===== src/rtl/multi_digit_counter.sv =====
// N-digit radix-R up/down counter with step 1/2, wrap or saturate, programmable
// limit, parallel load and registered carry/borrow pulses for cascading.

module mdc_digit #(
    parameter int W     = 4,
    parameter int RADIX = 10
) (
    input  logic [W-1:0] a,
    input  logic [W-1:0] b,
    input  logic         sub,
    input  logic         cin,
    output logic [W-1:0] y,
    output logic         cout
);
    localparam logic [W+1:0] RAD = (W+2)'(RADIX);

    logic [W+1:0] aa, bb, t;

    always_comb begin
        aa = {2'b00, a};
        bb = {2'b00, b} + {{(W+1){1'b0}}, cin};
        if (!sub) begin
            t    = aa + bb;
            cout = (t >= RAD);
            if (cout) t = t - RAD;
        end else begin
            cout = (aa < bb);
            t    = cout ? (aa + RAD - bb) : (aa - bb);
        end
        y = W'(t);
    end
endmodule

module multi_digit_counter #(
    parameter int DIGITS = 4,
    parameter int W      = 4,
    parameter int RADIX  = 10
) (
    input  logic                  clk,
    input  logic                  rst_n,
    input  logic                  en,
    input  logic                  up,
    input  logic                  step2,
    input  logic                  wrap,
    input  logic                  load,
    input  logic [DIGITS*W-1:0]   load_val,
    input  logic                  max_en,
    input  logic [DIGITS*W-1:0]   max_val,
    output logic [DIGITS*W-1:0]   cnt_out,
    output logic                  carry_out,
    output logic                  borrow_out
);
    typedef logic [DIGITS-1:0][W-1:0] num_t;

    localparam logic [W-1:0] DMAX = W'(RADIX - 1);
    localparam num_t         ONE  = num_t'(1);
    // Radix 2 with one digit cannot represent a step of 2; it always overflows.
    localparam logic         TINY = (RADIX == 2) && (DIGITS == 1);

    num_t cnt, cnt_d, ld_raw, mx_raw, ld_s, mx_s, all_max, lim, stp;
    num_t sum, dif, lm1;
    logic [DIGITS:0] ac, sc, lc;
    logic carry_d, borrow_d, step_ovf;

    assign ld_raw = load_val;
    assign mx_raw = max_val;

    genvar i;
    generate
        for (i = 0; i < DIGITS; i++) begin : g_dig
            assign ld_s[i]    = (ld_raw[i] >= DMAX) ? DMAX : ld_raw[i];
            assign mx_s[i]    = (mx_raw[i] >= DMAX) ? DMAX : mx_raw[i];
            assign all_max[i] = DMAX;

            mdc_digit #(.W(W), .RADIX(RADIX)) u_add (
                .a(cnt[i]), .b(stp[i]), .sub(1'b0), .cin(ac[i]), .y(sum[i]), .cout(ac[i+1]));
            mdc_digit #(.W(W), .RADIX(RADIX)) u_sub (
                .a(cnt[i]), .b(stp[i]), .sub(1'b1), .cin(sc[i]), .y(dif[i]), .cout(sc[i+1]));
            mdc_digit #(.W(W), .RADIX(RADIX)) u_lm1 (
                .a(lim[i]), .b(ONE[i]), .sub(1'b1), .cin(lc[i]), .y(lm1[i]), .cout(lc[i+1]));
        end
    endgenerate

    assign ac[0]    = 1'b0;
    assign sc[0]    = 1'b0;
    assign lc[0]    = 1'b0;
    assign lim      = max_en ? mx_s : all_max;
    assign step_ovf = step2 & TINY;

    // Step expressed as radix digits: in radix 2 a step of 2 is "10".
    always_comb begin
        stp = '0;
        for (int k = 0; k < DIGITS; k++) begin
            if (k == 0)
                stp[k] = !step2 ? W'(1) : ((RADIX > 2) ? W'(2) : '0);
            else if (k == 1)
                stp[k] = W'(step2 && (RADIX == 2));
        end
    end

    // Wrap results use V <= L, so the overshoot past L is at most 2.
    always_comb begin
        cnt_d    = cnt;
        carry_d  = 1'b0;
        borrow_d = 1'b0;
        if (load) begin
            cnt_d = ld_s;
        end else if (max_en && (cnt > lim)) begin
            cnt_d = lim;
        end else if (en && up) begin
            if (!(ac[DIGITS] | step_ovf) && !(sum > lim)) begin
                cnt_d = sum;
            end else if (wrap) begin
                cnt_d   = (step2 && (cnt == lim) && (lim != '0)) ? ONE : '0;
                carry_d = 1'b1;
            end else begin
                cnt_d = lim;
            end
        end else if (en) begin
            if (!(sc[DIGITS] | step_ovf)) begin
                cnt_d = dif;
            end else if (wrap) begin
                cnt_d    = (!step2 || (cnt == ONE) || (lim == '0)) ? lim : lm1;
                borrow_d = 1'b1;
            end else begin
                cnt_d = '0;
            end
        end
    end

    always_ff @(posedge clk or negedge rst_n) begin
        if (!rst_n) begin
            cnt        <= '0;
            carry_out  <= 1'b0;
            borrow_out <= 1'b0;
        end else begin
            cnt        <= cnt_d;
            carry_out  <= carry_d;
            borrow_out <= borrow_d;
        end
    end

    assign cnt_out = cnt;
endmodule


===== config.mk =====
export PLATFORM = ihp-sg13g2
export DESIGN_NAME = multi_digit_counter
export DESIGN_NICKNAME = d
export VERILOG_FILES = /design/src/rtl/multi_digit_counter.sv
export SDC_FILE = /design/constraint.sdc
export NUM_CORES = 1
export LEC_CHECK = 0
export BUFFER_PORTS_ARGS = -buffer_cell sg13g2_buf_2
export CORE_MARGIN = 20
export CORE_UTILIZATION = 40
export CTS_BUF_LIST = sg13g2_buf_4
export DETAILED_ROUTE_END_ITERATION = 8
export GPL_TIMING_DRIVEN = 0
export PLACE_DENSITY = 0.53
export SYNTH_ARGS = -nofsm -noshare
export SYNTH_HDL_FRONTEND = slang
export SYNTH_HIERARCHICAL = 1
export SYNTH_SLANG_ARGS = --single-unit

===== constraint.sdc =====
create_clock -name clk -period 7.7 [get_ports clk]
set_input_delay 0 -clock clk [delete_from_list [all_inputs] [get_ports clk]]
set_output_delay 0 -clock clk [all_outputs]
set_load 0.01 [all_outputs]

* Word-level counts from Yosys, hierarchy flattened
Cells that the tools add are included.
Widths: inputs -> output; s select.
** Cells by class
- Add/sub/neg operators :: 30
- $lt $le $gt $ge :: 22
- Eq/ne operators :: 2
- Multiplexer cells :: 41
- Reduce and logical (&&, ||, !) cells :: 13
** Operators by type and width (number)
- $mux 16 :: 10
- $mux 4 :: 19
- $sub 4x1->4 :: 11
- $ge 4x4->1 const B :: 8
- $gt 16x16->1 :: 2
- $add 4x4->4 const B :: 7
- $lt 4x1->1 :: 6
- $ge 5x4->1 const B :: 4
- $eq 16x1->1 const B :: 1
- $eq 16x16->1 :: 1
- $logic_not 16->1 :: 1
- $reduce_bool 16->1 :: 1
- $sub 4x4->4 const B :: 4
- $add 4x1->5 :: 3
- $mux 1 :: 11
- $sub 4x1->4 const B :: 2
- $sub 4x2->4 :: 2
- $add 4x2->5 :: 1
- $logic_and 1x1->1 :: 5
- $lt 4x1->1 const B :: 1
- $lt 4x2->1 :: 1
- $reduce_bool 4->1 :: 1
- $logic_not 1->1 :: 3
- $logic_or 1x1->1 :: 2
- $mux 2 :: 1
** Storage, ports and cells
- Flip-flop bits (word level) :: 18
- Input port bits :: 40
- Output and inout bits :: 18
- Word-level logic and storage cells :: 114

* Longest topological paths before layout
Gate-level depths: netlist of the first run.
- Depth in word-level cells :: 17
- Gate-level depth with buffers :: 44
- Gate-level depth less buffers :: 38

* By module
The synthesis of the first run kept the hierarchy.
** By module, submodules not included
- mdc_digit :: times used 12, cells each 147, area each 1451.4 um^2, sequential area each 0.0 um^2
- multi_digit_counter :: times used 1, cells each 534, area each 6011.9 um^2, sequential area each 881.8 um^2

* Worst setup path before layout of the first run
No wires, ideal clock.
- Path type :: register -> register
- Start :: register cnt (netlist bit cnt_out[0])
- End :: register cnt (netlist bit cnt_out[4])
- Setup time :: 0.124 ns
- Arrival :: 5.477 ns
- Path slack :: 2.099 ns
- Cell stages (with the launch flop) :: 44
- Buffers on the path :: 6
- Clock period less this slack :: 5.601 ns
- Cell sequence :: dfrbpq_1 > buf_2 > a21oi_2 > or3_1 > a21oi_1 > a21o_1 > nor2b_1 > a21o_1 > a221oi_1 > buf_8 > a21oi_2 > or3_1 > a21oi_1 > a21o_1 > nor2b_1 > a21o_1 > a221oi_1 > buf_8 > [8 not listed] > a21oi_2 > or3_1 > a21oi_1 > nand2_1 > o21ai_1 > a221oi_1 > a221oi_1 > xor2_1 > nor3_1 > a22oi_1 > nor4_1 > mux2_1 > o21ai_1 > buf_4 > buf_4 > mux2_1 > nor4_2 > o21ai_1
** RTL lines
- start: declaration :: line 60 : num_t cnt, cnt_d, ld_raw, mx_raw, ld_s, mx_s, all_max, lim, stp;
- start signal: assignment :: line 137 : cnt <= cnt_d;

==> results of run 1 <==
[timing repair]
| action | in CTS | in global routing |
|---|---|---|
| setup buffers | 4 | 17 |
| pin swaps | 5 | 10 |
| resized for setup | 6 | 15 |
| hold buffers | 0 | 0 |
| setup endpoints to repair | 17 | 17 |
[cell usage in the layout, fill, tap and decap left out, types with 4 or more instances in the layout]
master / instances
nor2_2: 13
a21o_1: 70
a221oi_1: 119
and3_1: 7
buf_1: 185
nand3_1: 95
xnor2_1: 67
a21oi_1: 135
o21ai_1: 243
and3_2: 12
and4_1: 52
nor2_1: 220
buf_2: 79
or2_1: 30
nand2_1: 232
dfrbpq_1: 17
nor2b_1: 75
nor3_1: 112
buf_4: 41
a22oi_1: 50
nand2b_1: 61
nor2b_2: 30
tiehi: 58
or4_1: 4
inv_1: 159
buf_8: 15
nand2b_2: 12
mux2_1: 30
nor4_1: 55
nand4_1: 55
or3_1: 64
and2_1: 45
a21oi_2: 31
xor2_1: 16
nand3b_1: 26
tielo: 217
[flip-flops by register name, indices dropped and copies added (netlist names)]
register,count
carry_out,1
borrow_out,1
cnt_out,16
[metrics by stage]
stage	util, %	setup TNS, ns	setup WS [ns]
after detailed placement	46.1	-4.68	-0.398
after global routing	46.7	-0.0301	-0.0184
after CTS	46.3	0	0.00587
final	46.7	0	0.463
after floorplan	-	0	2.10
after global placement	44.8	0	0.574
[layer usage]
| metal | routed length [um] | global-route usage, % | up-vias |
|---|---|---|---|
| Metal1 | - | - | 8875 |
| Metal2 | 32900 | 25.6 | 7800 |
| Metal3 | 29700 | 17.0 | 602 |
| Metal4 | 3610 | 0.303 | 12 |
| Metal5 | 91 | 0 | - |
[final timing paths]
check	endpoint	slack, ns	cells after the start
hold reg to reg	cnt_out[15]	0.45	2
hold / removal	cnt_out[15]	0.02	1
max in group asynchronous	carry_out	7.07	3
setup reg to reg	cnt_out[7]	0.46	48
setup / recovery	cnt_out[7]	0.46	48
min in group clk	cnt_out[6]	0.04	3
[power by group]
group	total [mW]	switching (mW)	internal, mW
logic	1.77	1.05	0.720
registers	0.186	0.0281	0.158
clock network	0.0517	0.0254	0.0247
[area by class of cell]
cell class              count  area, um2
plain buffers             145       1590
clock buffers               5       72.6
clock inverters             2       10.9
fillers                  3892      30700
inverters                 160        880
multi-input cells        1967      20000
flip-flops and latches     18        884
tie cells                 275       2000
repair buffers            170       1350
==> run metrics, run 1 <==
Synth Instances=2,292; Leakage=1960 nW; core area=57,500 um2; reg2reg start=cnt_out[0]; Tapcells=0; total chip power=2.01 mW; beginning of the critical path=cnt_out[0]; Mapped Area=23,400 um2; Worst-path clk slew=0.05 ns; port bufs=45; Setup crit start kind=flip-flop; Max Buffers Root-to-Sink=2; post-DP HPWL=55,200 um; Vias/cell=6.31; share of cells above drive strength 1=8.86%; status=complete, no violations; Power Dens Cells=74.8 nW/um2; endpoints failing hold=0; Layout area overhead=14.8%; initial cell density of the core=40.6%; ratio of final minimum period to clock period=94.0%; I/O pins=58; CTS tree=done; min cycle time layout=7.24 ns; Setup Crit Path Kind=flip-flop to flip-flop; Ys Warns=15; die height=282 um; drt wl/cell=24.2 um; H-tree depth=2; Layout Nets=2,782; Initial DRC Count=1,096; Worst Hold Class=primary input to async pin; Post-Route WL=66,300 um; Critical Path Most Common Cell=a221oi_1; Final Wtd Congestion=0.513; largest net degree at the start of global routing=11; Initial DRT Pass Iterations=5; Detail Route Antenna Nets=0; critical path capture point type=flip-flop; Clock Latency Late Sink=0.20 ns; Worst Skew=0.0106 ns; FP Rows=63; GRT Resource Usage Total=10.5%; Critical-path top delay cell=a221oi_1; CP top delay family=compound AO/OA/AOI/OAI gates; first-pass GRT wire length=103,000 um; via count=17,300; clock root cell=buf_4; worst endpoint required time=7.76 ns; fmax=0.138 GHz; Post-DP Area=26,500 um2; initial antenna violation count=0; fin. max-slew vios=0; worst-margin pin slew=0.594 ns; Min Hold Slack=0.0194 ns; max_cap viols=0; Worst slew margin=76.3%; max-fanout violation count=0; final setup violation count=0; n_diodes=0; Post-Synthesis Mean Instance Area=10.2 um2; DIE WIDTH=282 um; post-layout instance area=26,800 um2; total CTS buffers=5; DP Cell Count=2,714; total die area=79,400 um2; drt drc=0; vias in the first global route=16,200; grt ovf=0; Crit path largest cell delay=0.36 ns; non-filler cells in the finished layout=2,742; crit path DAT=7.30 ns; Worst VDD drop=1.71 mV; Buf/Inv on CP=12; crit-path max FO=8; clock sinks=18
Note: power is estimated with default switching activity, not from simulation.
==> run 2: changes to the inputs <==
--- a/config.mk
+++ b/config.mk
@@ -11,7 +11,7 @@
 export CTS_BUF_LIST = sg13g2_buf_4
 export DETAILED_ROUTE_END_ITERATION = 8
 export GPL_TIMING_DRIVEN = 0
-export PLACE_DENSITY = 0.53
+export PLACE_DENSITY = 0.55
 export SYNTH_ARGS = -nofsm -noshare
 export SYNTH_HDL_FRONTEND = slang
 export SYNTH_HIERARCHICAL = 1
==> constraint.sdc (replaced) <==
create_clock -name clk -period 6.5 [get_ports clk]
set_input_delay 0 -clock clk [delete_from_list [all_inputs] [get_ports clk]]
set_output_delay 0 -clock clk [all_outputs]
set_load 0.01 [all_outputs]
==> run 2 against run 1 <==
Compared with the run above: critical path depth increased by 5; via count is 3.1% higher; core utilization rose by 1.9 points; sequential cell count is the same; highest routed layer unchanged.
==> run metrics, run 2 (synthesis gave the netlist of run 1 again) <==
I/O pins=58 (unchanged); r2r worst-path depth=53 (+10%); Final Wtd Congestion=0.517 (+0.92%); DIE WIDTH=282 um (unchanged); commonest cells after routing, fill and taps aside=243 x o21ai_1, 236 x buf_1, 232 x nand2_1; Metal3 wire len=30,600 um (+2.8%); Metal4 wire len=4300 um (+19%); port bufs=45 (unchanged); fmax=0.154 GHz (+12%); max_cap viols=0 (unchanged); clock root cell=buf_4; Max Buffers Root-to-Sink=2 (unchanged); Initial DRT Pass Iterations=6 (+1); reg2reg start=cnt_out[0]; drt wl/cell=24.2 um (+0.26%); crit-path max FO=8 (unchanged); Detail Route Antenna Nets=0 (unchanged); share of cells above drive strength 1=10.4% (+1.6 points); Worst Hold Class=primary input to async pin; Power Dens Cells=94.2 nW/um2 (+26%); H-tree depth=2 (unchanged); Worst slew margin=76.4% (+0.13 points); fin. max-slew vios=0 (unchanged); WL Metal2=33,300 um (+1.3%); Vias/cell=6.33 (+0.33%); Layout area overhead=19.4%; drt drc=0 (unchanged); largest net degree at the start of global routing=11 (unchanged); critical path capture point type=flip-flop; clock sinks=18 (unchanged); vias in the first global route=16,600 (+2.2%); final setup violation count=0 (unchanged); Worst VDD drop=2.48 mV (+45%); Setup Crit Path Kind=flip-flop to flip-flop; total chip power=2.63 mW (+31%); worst-margin pin slew=0.591 ns (-0.00320 ns); Worst-path clk slew=0.05 ns (about the same); FP Rows=63 (unchanged); initial antenna violation count=0 (unchanged); DP Cell Count=2,714 (unchanged); initial cell density of the core=40.6% (unchanged); Clock Latency Late Sink=0.20 ns (about the same); Layout Nets=2,857 (+2.7%); grt ovf=0 (unchanged); max-fanout violation count=0 (unchanged); Critical Path Most Common Cell=a221oi_1; CTS tree=done; Initial DRC Count=1,117 (+1.9%); first-pass GRT wire length=105,000 um (+2.8%); Critical-path top delay cell=a221oi_1; crit path DAT=6.54 ns (-0.76 ns); die height=282 um (unchanged); min cycle time layout=6.47 ns (-0.764 ns); Post-Route WL=68,300 um (+3.0%); Post-CTS Hold Buffers=0 (unchanged); Leakage=1920 nW (-1.9%); GRT Resource Usage Total=10.7% (+0.21 points); non-filler cells in the finished layout=2,817 (+2.7%); post-layout instance area=27,900 um2 (+4.1%); via count=17,800 (+3.1%); Tapcells=0 (unchanged); Worst Skew=0.0121 ns (+0.00145 ns); Final Util=48.5% (+1.9 points); Crit path largest cell delay=0.34 ns (-0.02 ns); most common cell after layout, fill and taps aside=o21ai_1; total die area=79,400 um2 (unchanged); RSZ-0062 raised after global routing=true; post-DP HPWL=55,000 um (-0.41%); Setup crit start kind=flip-flop; worst endpoint required time=6.57 ns (-1.19 ns); Post-DP Area=26,500 um2 (unchanged); total CTS buffers=5 (unchanged); n_diodes=0 (unchanged); Largest register FFs=16 (unchanged); endpoints failing hold=0 (unchanged); core area=57,500 um2 (unchanged); ratio of final minimum period to clock period=99.6% (+5.6 points); status=complete, no violations; beginning of the critical path=cnt_out[0]
## run 2: cell count changes in the layout (fill, tap and decap cells not counted), moves of 5 or more
cell,previous run,this run
a21oi_2,31,38
a21oi_1,135,128
nor3_2,0,5
nor3_1,112,107
buf_1,185,236
buf_2,79,88
buf_8,15,21
buf_16,0,8
## run 2: repair_timing
item                                    in CTS  in global routing
resized for setup                           42                 57
setup buffers                               41                 55
pin swaps                                   34                 56
endpoints found under the setup margin      18                 18
## run 2: area by class of cell
cell class,count,area (um2)
Fill cell,3792,29600
Clock buffer,5,72.6
Timing Repair Buffer,245,2230
Sequential cell,18,887
Buffer,145,1680
Clock inverter,2,10.9
Multi-Input combinational cell,1967,20200
Tie cell,275,2000
Inverter,160,887
## run 2: final timing paths
check                      slack, ns     endpoint
min reg2reg                     0.48  cnt_out[15]
max in group asynchronous       5.87    carry_out
max                             0.03   cnt_out[5]
max reg2reg                     0.03   cnt_out[5]
min in group clk                0.02   cnt_out[6]
min                             0.02  cnt_out[15]
## run 2: power breakdown
group | internal, mW | switching, mW | total, mW
registers | 0.188 | 0.0362 | 0.224
logic | 1.03 | 1.31 | 2.34
clock network | 0.0293 | 0.0320 | 0.0629
total | 1.24 | 1.38 | 2.63
## run 2: critical path, delay by kind of cell, from the launching register on
kind	cells	cell delay [ns]
xor+xnor	1	0.10
buf+inv	18	1.69
mux	2	0.35
flops	1	0.21
compound gates	18	2.18
simple gates	14	1.80
## run 2: per-stage QoR
stage	hold WS (ns)	TNS (ns)	setup slack, ns
2_1_floorplan	0.0970	0	0.899
3_3_place_gp	0.239	-6.82	-0.486
3_5_place_dp	0.223	-23.51	-1.52
4_1_cts	0.0165	-1.84	-0.219
5_1_grt	0.0174	-5.62	-0.405
6_report	0.0191	0	0.0271
## run 2: metal layers
metal / up-vias / share of wire [%] / global-route usage [%]
Metal1: 9028 / - / -
Metal2: 8011 / 49 / 26.0
Metal3: 758 / 45 / 17.4
Metal4: 23 / 6.3 / 0.471
Metal5: - / 0.21 / 0
==> run 3: changes to the inputs <==
--- a/config.mk
+++ b/config.mk
@@ -6,12 +6,15 @@
 export NUM_CORES = 1
 export LEC_CHECK = 0
 export BUFFER_PORTS_ARGS = -buffer_cell sg13g2_buf_2
+export CELL_PAD_IN_SITES_DETAIL_PLACEMENT = 1
+export CELL_PAD_IN_SITES_GLOBAL_PLACEMENT = 1
 export CORE_MARGIN = 20
 export CORE_UTILIZATION = 40
 export CTS_BUF_LIST = sg13g2_buf_4
 export DETAILED_ROUTE_END_ITERATION = 8
 export GPL_TIMING_DRIVEN = 0
-export PLACE_DENSITY = 0.55
+export PLACE_DENSITY = 0.72
+export RECOVER_POWER = 50
 export SYNTH_ARGS = -nofsm -noshare
 export SYNTH_HDL_FRONTEND = slang
 export SYNTH_HIERARCHICAL = 1
==> run 3 against run 2 <==
Compared with the run above: the run now ends with negative setup slack unresolved; combinational power barely moved; non-clock buffer count rose by 17; clock power fell by 3.5%; clock skew grew 0.0013 ns; core utilization increased by 0.054 points; fmax down 3.6%; register-to-register slack worse by 0.24 ns; first-iteration DRC count is 1.1% lower; sequential share of layout area barely moved; global-route usage is 1.2 points higher; hold slack improved by 0.021 ns; highest routed layer unchanged.
==> run metrics, run 3 (synthesis gave the netlist of run 1 again) <==
via count=18,100 (+1.7%); non-filler cells in the finished layout=2,834 (+0.60%); Initial DRC Count=1,105 (-1.1%); Final WS setup=-0.214 ns (-0.241 ns); I/O pins=58 (unchanged); die height=282 um (unchanged); core area=57,500 um2 (unchanged); reg-to-reg endpoint=cnt_out[4]; DP Cell Count=2,714 (unchanged); Setup crit start kind=flip-flop; n_diodes=0 (unchanged); sw frac=53.8% (+1.2 points); post-layout instance area=27,900 um2 (+0.11%); largest net degree at the start of global routing=11 (unchanged); Crit path largest cell delay=0.31 ns (-0.03 ns); endpoints failing hold=0 (unchanged); switching pwr=1.43 mW (+3.2%); Critical Path Most Common Cell=buf_1; initial antenna violation count=0 (unchanged); Vias/cell=6.40 (+1.1%); initial cell density of the core=40.6% (unchanged); Tapcells=0 (unchanged); RSZ-0062 raised after global routing=true; Metal3 wire len=31,800 um (+4.1%); Largest register FFs=16 (unchanged); max-fanout violation count=0 (unchanged); ratio of final minimum period to clock period=103% (+3.7 points); Worst slew margin=75.8% (-0.65 points); status=finished with violations; Flop pwr share=8.4% (about the same); share of cells above drive strength 1=9.99% (-0.45 points); Leakage=1620 nW (-16%); fmax=0.149 GHz (-3.6%); clock sinks=18 (unchanged); drt drc=0 (unchanged); WL Metal2=39,500 um (+19%); Post-CTS Hold Buffers=0 (unchanged); worst-margin pin slew=0.608 ns (+0.0164 ns); commonest cells after routing, fill and taps aside=259 x buf_1, 243 x o21ai_1, 232 x nand2_1; Critical-path top delay cell=a221oi_1; fin. max-slew vios=0 (unchanged); H-tree depth=2 (unchanged); vias in the first global route=17,700 (+6.4%); Power Dens Cells=94.9 nW/um2 (+0.82%); reg2reg start=cnt_out[0]; r2r worst-path depth=59 (+11%); reg-to-reg setup timing slack=-0.21 ns (-0.24 ns); worst endpoint required time=6.57 ns (about the same); port bufs=45 (unchanged); clock root cell=buf_4; total die area=79,400 um2 (unchanged); Setup Crit Path Kind=flip-flop to flip-flop; grt ovf=0 (unchanged); Final Wtd Congestion=0.511 (-1.2%); Post-Route WL=75,400 um (+10%); Final Util=48.6% (+0.054 points); max_cap viols=0 (unchanged); DIE WIDTH=282 um (unchanged); Layout Nets=2,874 (+0.60%); Clock Latency Late Sink=0.20 ns (about the same); Metal4 wire len=3960 um (-7.9%); P_int=1.22 mW (-1.5%); WHS Path Cells=3; total chip power=2.65 mW (+0.93%); hold endpoint=cnt_out[5]; crit path DAT=6.79 ns (+0.25 ns); Initial DRT Pass Iterations=5 (-1); failing checks=negative setup slack; Layout area overhead=19.6%; post-DP HPWL=60,900 um (+11%); final setup violation count=17 (+17); crit-path max FO=8 (unchanged); Max Buffers Root-to-Sink=2 (unchanged); Post-DP Area=26,500 um2 (unchanged); hold wc startpoint=load_val[5]; Logic pwr share=89.4% (+0.3 points); CTS tree=done; total CTS buffers=5 (unchanged); Worst Hold Class=primary input to flip-flop; critical path capture point type=flip-flop; Worst-path clk slew=0.05 ns (about the same); drt wl/cell=26.6 um (+9.7%); min cycle time layout=6.71 ns (+0.241 ns); first-pass GRT wire length=117,000 um (+10%); Clk network pwr share=2.3% (about the same); GRT Resource Usage Total=11.9% (+1.2 points); FP Rows=63 (unchanged); Worst VDD drop=2.38 mV (-4.1%); Worst Skew=0.0133 ns (+0.00126 ns); Detail Route Antenna Nets=0 (unchanged); most common cell after layout, fill and taps aside=buf_1
[run 3: cell count changes in the layout (fill, tap and decap cells not counted), sizes merged]
cell,previous run,this run
buf,395,412
[run 3: final cells by class]
type	instances	area, um2
Sequential cell	18	887
Inverter	160	884
Clock buffer	5	72.6
Timing Repair Buffer	262	2310
Multi-Input combinational cell	1967	20100
Tie cell	275	2000
Fill cell	4817	29600
Clock inverter	2	10.9
Buffer	145	1640
[run 3: worst max-delay path: cells and delay by family (launching register included)]
kind / cells / cell delay, ns
AO/OA/AOI/OAI: 13 / 1.79
AND/OR/NAND/NOR: 12 / 1.56
flip-flops: 1 / 0.21
buffers and inverters: 32 / 2.67
multiplexers: 2 / 0.36
[run 3: power by group through the flow]
stage / Sequential [mW] / Combinational [mW] / Clock (mW)
floorplan: 0.228 / 1.48 / 0
global placement: 0.262 / 1.88 / 0
detailed placement: 0.222 / 2.03 / 0
CTS: 0.222 / 2.25 / 0.0600
global route: 0.226 / 2.58 / 0.0655
finish: 0.222 / 2.37 / 0.0607
[run 3: worst max path at each step]
stage / to / start / cells past startpoint / slack, ns
floorplan: cnt_out[4] / cnt_out[0] / 43 / 0.90
global placement: cnt_out[4] / cnt_out[0] / 43 / -0.71
detailed placement: cnt_out[4] / step2 / 51 / -1.82
CTS: cnt_out[4] / cnt_out[1] / 45 / -0.13
global route: cnt_out[4] / cnt_out[0] / 58 / -0.77
finish: cnt_out[4] / cnt_out[0] / 59 / -0.21
[run 3: metrics by stage]
step                worst slack (ns)  hold WS, ns  TNS, ns
floorplan                      0.899       0.0970        0
global placement              -0.712        0.233   -10.60
detailed placement             -1.82        0.217   -28.68
CTS                           -0.130       0.0104   -0.979
global route                  -0.766       0.0301   -11.41
finish                        -0.214       0.0404    -2.23
[run 3: what timing repair did]
| item | in CTS | in global routing |
|---|---|---|
| pin swaps | 56 | 29 |
| setup buffers | 89 | 24 |
| setup endpoints to repair | 18 | 18 |
| gates resized for setup | 78 | 8 |
| cloned | 0 | 0 |
[run 3: metal layers]
metal	vias to the layer above	track usage (%)	share of wire [%]
Metal4	8	0.330	5.3
Metal5	-	0.0472	0.17
Metal3	612	18.0	42
Metal2	8430	30.7	52
Metal1	9079	-	-
